<file path="config.mk">
export PLATFORM = asap7
export DESIGN_NAME = spi_ram_mem
export DESIGN_NICKNAME = d
export VERILOG_FILES = /design/src/rtl/shared_pkg.sv /design/src/rtl/spi_ram_array.sv /design/src/rtl/spi_ram_mem.sv
export SDC_FILE = /design/constraint.sdc
export NUM_CORES = 2
export LEC_CHECK = 0
export BUFFER_PORTS_ARGS = -buffer_cell BUFx2_ASAP7_75t_R
export CAP_MARGIN = 20
export CORE_ASPECT_RATIO = 0.75
export CORE_MARGIN = 2.5
export CORE_UTILIZATION = 40
export CORNER = WC
export DETAILED_ROUTE_END_ITERATION = 7
export GPL_ROUTABILITY_DRIVEN = 0
export PLACE_DENSITY = 0.58
export SETUP_SLACK_MARGIN = 20.0
export SKIP_CTS_REPAIR_TIMING = 1
export SYNTH_ARGS = -nofsm -noshare
export SYNTH_HDL_FRONTEND = slang
export SYNTH_SLANG_ARGS = --single-unit
</file>
<file path="constraint.sdc">
# times in ps, capacitances in fF
create_clock -name clk -period 600 [get_ports clk]
set_clock_uncertainty 20 [all_clocks]
set_input_delay 0 -clock clk [delete_from_list [all_inputs] [get_ports clk]]
set_output_delay 0 -clock clk [all_outputs]
set_load 5 [all_outputs]
</file>
<file path="src/rtl/shared_pkg.sv">
// Shared sizing and command encoding for the SPI slave / RAM pair.
package shared_pkg;

  localparam int MEM_DEPTH = 256;
  localparam int ADDR_SIZE = $clog2(MEM_DEPTH);
  localparam int MEM_WIDTH = 8;

  typedef enum logic [1:0] {
    WR_ADDR = 2'b00,
    WR_DATA = 2'b01,
    RD_ADDR = 2'b10,
    RD_DATA = 2'b11
  } ram_cmd_e;

endpackage

</file>
<file path="src/rtl/spi_ram_array.sv">
// Plain single-clock storage: one write port and one registered read port, no reset.
module spi_ram_array
  import shared_pkg::*;
(
  input  logic                 clk,
  input  logic                 we,
  input  logic [ADDR_SIZE-1:0] waddr,
  input  logic [MEM_WIDTH-1:0] wdata,
  input  logic                 re,
  input  logic [ADDR_SIZE-1:0] raddr,
  output logic [MEM_WIDTH-1:0] rdata
);

  logic [MEM_WIDTH-1:0] mem [MEM_DEPTH];
  logic [MEM_WIDTH-1:0] rdata_q;

  // Storage write and registered read; contents deliberately survive reset.
  always_ff @(posedge clk) begin
    if (we) begin
      mem[waddr] <= wdata;
    end
    if (re) begin
      rdata_q <= mem[raddr];
    end
  end

  assign rdata = rdata_q;

endmodule

</file>
<file path="src/rtl/spi_ram_mem.sv">
// Command decoder and address/valid bookkeeping for the SPI RAM.
// Optional macro RAM_AUTO_INC_EN: post-increment addresses after accepted data commands.
module spi_ram_mem
  import shared_pkg::*;
(
  input  logic                 clk,
  input  logic                 rst,
  input  logic [MEM_WIDTH+1:0] rx_data,
  input  logic                 rx_valid,
  output logic [MEM_WIDTH-1:0] tx_data,
  output logic                 tx_valid,
  output logic                 seq_err
);

  ram_cmd_e             cmd;
  logic [ADDR_SIZE-1:0] wr_addr_d, wr_addr_q;
  logic [ADDR_SIZE-1:0] rd_addr_d, rd_addr_q;
  logic                 wr_addr_vld_d, wr_addr_vld_q;
  logic                 rd_addr_vld_d, rd_addr_vld_q;
  logic                 tx_valid_d, tx_valid_q;
  logic                 seq_err_d, seq_err_q;
  logic [MEM_WIDTH-1:0] tx_hold_d, tx_hold_q;
  logic                 mem_we, mem_re;
  logic [MEM_WIDTH-1:0] mem_rdata;

  assign cmd = ram_cmd_e'(rx_data[MEM_WIDTH+1:MEM_WIDTH]);

  // Command decode and next-state for addresses, flags and pulses.
  always_comb begin
    wr_addr_d     = wr_addr_q;
    rd_addr_d     = rd_addr_q;
    wr_addr_vld_d = wr_addr_vld_q;
    rd_addr_vld_d = rd_addr_vld_q;
    tx_valid_d    = 1'b0;
    seq_err_d     = 1'b0;
    mem_we        = 1'b0;
    mem_re        = 1'b0;
    if (rx_valid) begin
      case (cmd)
        WR_ADDR: begin
          wr_addr_d     = rx_data[ADDR_SIZE-1:0];
          wr_addr_vld_d = 1'b1;
        end
        WR_DATA: begin
          if (wr_addr_vld_q) begin
            mem_we = 1'b1;
`ifdef RAM_AUTO_INC_EN
            wr_addr_d = wr_addr_q + {{(ADDR_SIZE-1){1'b0}}, 1'b1};
`else
            wr_addr_d = wr_addr_q;
`endif
          end else begin
            seq_err_d = 1'b1;
          end
        end
        RD_ADDR: begin
          rd_addr_d     = rx_data[ADDR_SIZE-1:0];
          rd_addr_vld_d = 1'b1;
        end
        RD_DATA: begin
          if (rd_addr_vld_q) begin
            mem_re     = 1'b1;
            tx_valid_d = 1'b1;
`ifdef RAM_AUTO_INC_EN
            rd_addr_d = rd_addr_q + {{(ADDR_SIZE-1){1'b0}}, 1'b1};
`else
            rd_addr_d = rd_addr_q;
`endif
          end else begin
            seq_err_d = 1'b1;
          end
        end
        default: begin
          seq_err_d = 1'b0;
        end
      endcase
    end else begin
      seq_err_d = 1'b0;
    end
  end

  // The array's read register is not reset, so a reset-clean copy holds the last result.
  always_comb begin
    tx_hold_d = tx_hold_q;
    if (tx_valid_q) begin
      tx_hold_d = mem_rdata;
    end else begin
      tx_hold_d = tx_hold_q;
    end
  end

  // State registers with asynchronous reset.
  always_ff @(posedge clk or posedge rst) begin
    if (rst) begin
      wr_addr_q     <= {ADDR_SIZE{1'b0}};
      rd_addr_q     <= {ADDR_SIZE{1'b0}};
      wr_addr_vld_q <= 1'b0;
      rd_addr_vld_q <= 1'b0;
      tx_valid_q    <= 1'b0;
      seq_err_q     <= 1'b0;
      tx_hold_q     <= {MEM_WIDTH{1'b0}};
    end else begin
      wr_addr_q     <= wr_addr_d;
      rd_addr_q     <= rd_addr_d;
      wr_addr_vld_q <= wr_addr_vld_d;
      rd_addr_vld_q <= rd_addr_vld_d;
      tx_valid_q    <= tx_valid_d;
      seq_err_q     <= seq_err_d;
      tx_hold_q     <= tx_hold_d;
    end
  end

  spi_ram_array u_array (
    .clk   (clk),
    .we    (mem_we),
    .waddr (wr_addr_q),
    .wdata (rx_data[MEM_WIDTH-1:0]),
    .re    (mem_re),
    .raddr (rd_addr_q),
    .rdata (mem_rdata)
  );

  assign tx_data  = tx_valid_q ? mem_rdata : tx_hold_q;
  assign tx_valid = tx_valid_q;
  assign seq_err  = seq_err_q;

endmodule

</file>
==> run metrics <==
share of the synthesized area in the top cell type 42.03%; die width between 70 and 80 um; setup tns final -828.8 ps; RSZ-0062 raised after global routing true; critical path's top delay family compound AO/OA/AOI/OAI gates; crit end category flip-flop; Vias 102.6k; WP data required around 720 ps; clock tree buffer depth 3; Worst-Skew Late Latency ~150 ps; CTS Buf Count 109; worst stage delay on the critical path 106 ps; H-tree Lvls 3; first-pass GRT wire length between 50 and 60 mm; antenna-violating nets left 0; synthesized instance count between 10k and 15k; floorplan row count 190; CP bufs+invs 4; VDD IR max approximately 3000 uV; I/O pin cnt 23; Worst-Margin Slew 272.0 ps; Avg WL per Cell between 3 and 4 um; Yosys top cell by area DFFHQNx1; Buffers on Ports 22; critical path class reg2reg; post-synthesis sequential area ratio about 43%; Synth Flop Type DFFHQNx1; power per cell area roughly 5600 nW/um^2; critical path depth 11; CTS root buf BUFx16f; P_leak roughly 20 uW; number of diodes 0; die height approximately 57 um; r2r worst-path depth 11; number of global-route vias before repair about 85k; M2 Wirelength between 15 and 20 mm; DRC Markers 0; Final Max Tran Viols 0; failing checks setup timing; synthesis-stage register bit count roughly 2.1k; Via-to-Cell Ratio between 8 and 9; full die area between 4000 and 5000 um^2; Area growth, synth to finish 6.803%; crit path DAT between 800 and 900 ps; Async SR Flop Fraction under 10%; commonest non-fill, non-tap cell in the layout DFFHQNx1; fin cells around 12k; core area roughly 3500 um^2; CTS tree built; DP Cell Count 11.34k; YS warnings 1; Syn Std Cell Area between 1000 and 1500 um^2; CP cell instances BUFx2 -> BUFx5 -> BUFx12f -> BUFx12f -> OA211x2 -> AO21x1 -> AO221x1 -> OA211x2 -> OA211x2 -> OR3x1 -> AO32x1; Total GRT Usage a little over a tenth; First-pass DRT Iterations 7; M3 wire len between 15 and 20 mm; fmax approximately 1400 MHz; CP max-delay cell DFFASRHQNx1; M4 routed WL ~5.1 mm; status complete, but fails checks; WL final 39.91 mm; most frequent cells in the layout DFFHQNx1 (2,056), NAND2x1 (1,795), OA21x2 (1,287); DR iter-0 viols between 2k and 2.5k; CP Launch Type flip-flop; Final Hold Viols 0; crit-path most repeated cell OA211x2; Layout fillers between 15k and 20k; largest net degree at the start of global routing 78; HP Class in2reg; synth unique cells 37; total clock sinks between 2k and 2.5k; total grt overflow 0; minimum clock period between 700 and 800 ps; Rel. slew slack approximately 15%; hpwl dp 26.86 mm; period utilization 118.3%; Final Net Count 10.96k; crit-path max FO 29; max_cap viols 0; Final Power ~8500 uW; Avg Cell Area, Syn approximately 0.13 um^2; worst hold path cell count 6; Setup WS post-layout -110.1 ps; initial core utilization 40.35%; final setup vio count 8; synth top area cells DFFHQNx1 (42%), NAND2x1 (11%), OA21x2 (9.2%), AO21x1 (7.6%), OA211x2 (5.4%); share of layout cells above drive strength 1 around 34%; Worst-path clk slew 23 ps
-- cells in the mapped netlist, drive strengths merged (107+ instances only) --
cell / n
AND2: 278
AND3: 107
AO21: 1247
AOI211: 150
BUF: 1085
DFFHQN: 2056
INV: 563
NAND2: 1816
NOR2: 852
OA21: 1287
OA211: 656
OAI21: 125
OR2: 316
-- report_power, final --
| part | leakage (uW) | total [uW] | switching, uW | internal, uW |
|---|---|---|---|---|
| Sequential | 6.71 | 3630 | 109 | 3520 |
| Combinational | 12.2 | 1860 | 978 | 872 |
| Clock | 1.44 | 3040 | 1190 | 1850 |
-- stage by stage --
step / setup slack [ps] / hold slack (ps) / util, % / area (um^2)
2_1_floorplan: -7.452 / -19.38 / - / 1432
3_3_place_gp: -110.1 / 19.00 / 40.84 / 1444
3_5_place_dp: -106.9 / 20.16 / 40.84 / 1444
4_1_cts: -112.9 / -162.1 / 42.72 / 1510
5_1_grt: -112.5 / 14.10 / 43.10 / 1523
6_report: -110.1 / 18.37 / 43.10 / 1523
-- metal layers --
layer | GRT usage (%) | vias to the layer above | part of all wire [%]
M6 | 0.1169 | 0 | 0.18
M1 | - | 36820 | -
M4 | 3.224 | 395 | 13
M5 | 0.9218 | 20 | 1.2
M2 | 28.75 | 58710 | 42
M3 | 19.73 | 6611 | 44
M7 | 0 | - | 0
-- cell families (layout without fill, tap and decap cells) --
family / count (synthesis) / count (layout) / synth area share [%]
AOI/OAI and AO/OA: 3754 / 3754 / 27.97
buffers and inverters: 1648 / 1647 / 7.458
DFF: 2084 / 2084 / 42.78
other: 1 / 28 / 0.003067
and+or+nand+nor: 3533 / 3533 / 21.79
-- state kept, by name, summed over array words and instances, names as in the netlist --
name	count
rd_addr_q	8
rd_addr_vld_q	1
seq_err	1
tx_hold_q	8
tx_valid	1
u_array.mem	2048
u_array.rdata	8
wr_addr_q	8
wr_addr_vld_q	1
-- tightest hold or removal path, stage by stage --
cell	delay (ps)
BUFx2	19
BUFx2	23
BUFx2	24
BUFx8	39
AND2x2	39
AO21x1	22
-- layout make-up --
cell class / instances / area (um^2) / area share (%)
Multi-Input combinational cell: 7287 / 713.2 / 46.82
Timing Repair Buffer: 877 / 90.60 / 5.948
Tie cell: 28 / 1.225 / 0.08040
Tap cell: 572 / 16.68 / 1.095
Clock inverter: 37 / 4.243 / 0.2785
Clock buffer: 169 / 62.04 / 4.073
Timing Repair inverter: 1 / 0.1166 / 0.007657
Inverter: 563 / 25.12 / 1.649
Sequential cell: 2084 / 610.1 / 40.05
-- path summary, 6_finish.rpt --
check,start,endpoint,slack [ps]
max in group asynchronous,rst,rd_addr_q[1]$_DFFE_PP0P_,450
max,rd_addr_q[1]$_DFFE_PP0P_,u_array.rdata[5]$_DFFE_PP_,-110
min reg2reg,u_array.mem[126][7]$_DFFE_PP_,u_array.mem[126][7]$_DFFE_PP_,59
max reg2reg,rd_addr_q[1]$_DFFE_PP0P_,u_array.rdata[5]$_DFFE_PP_,-110
min,rx_data[0],u_array.mem[11][0]$_DFFE_PP_,18
min in group asynchronous,rst,tx_hold_q[2]$_DFF_PP0_,34
Power figures use the tool's default switching activity.
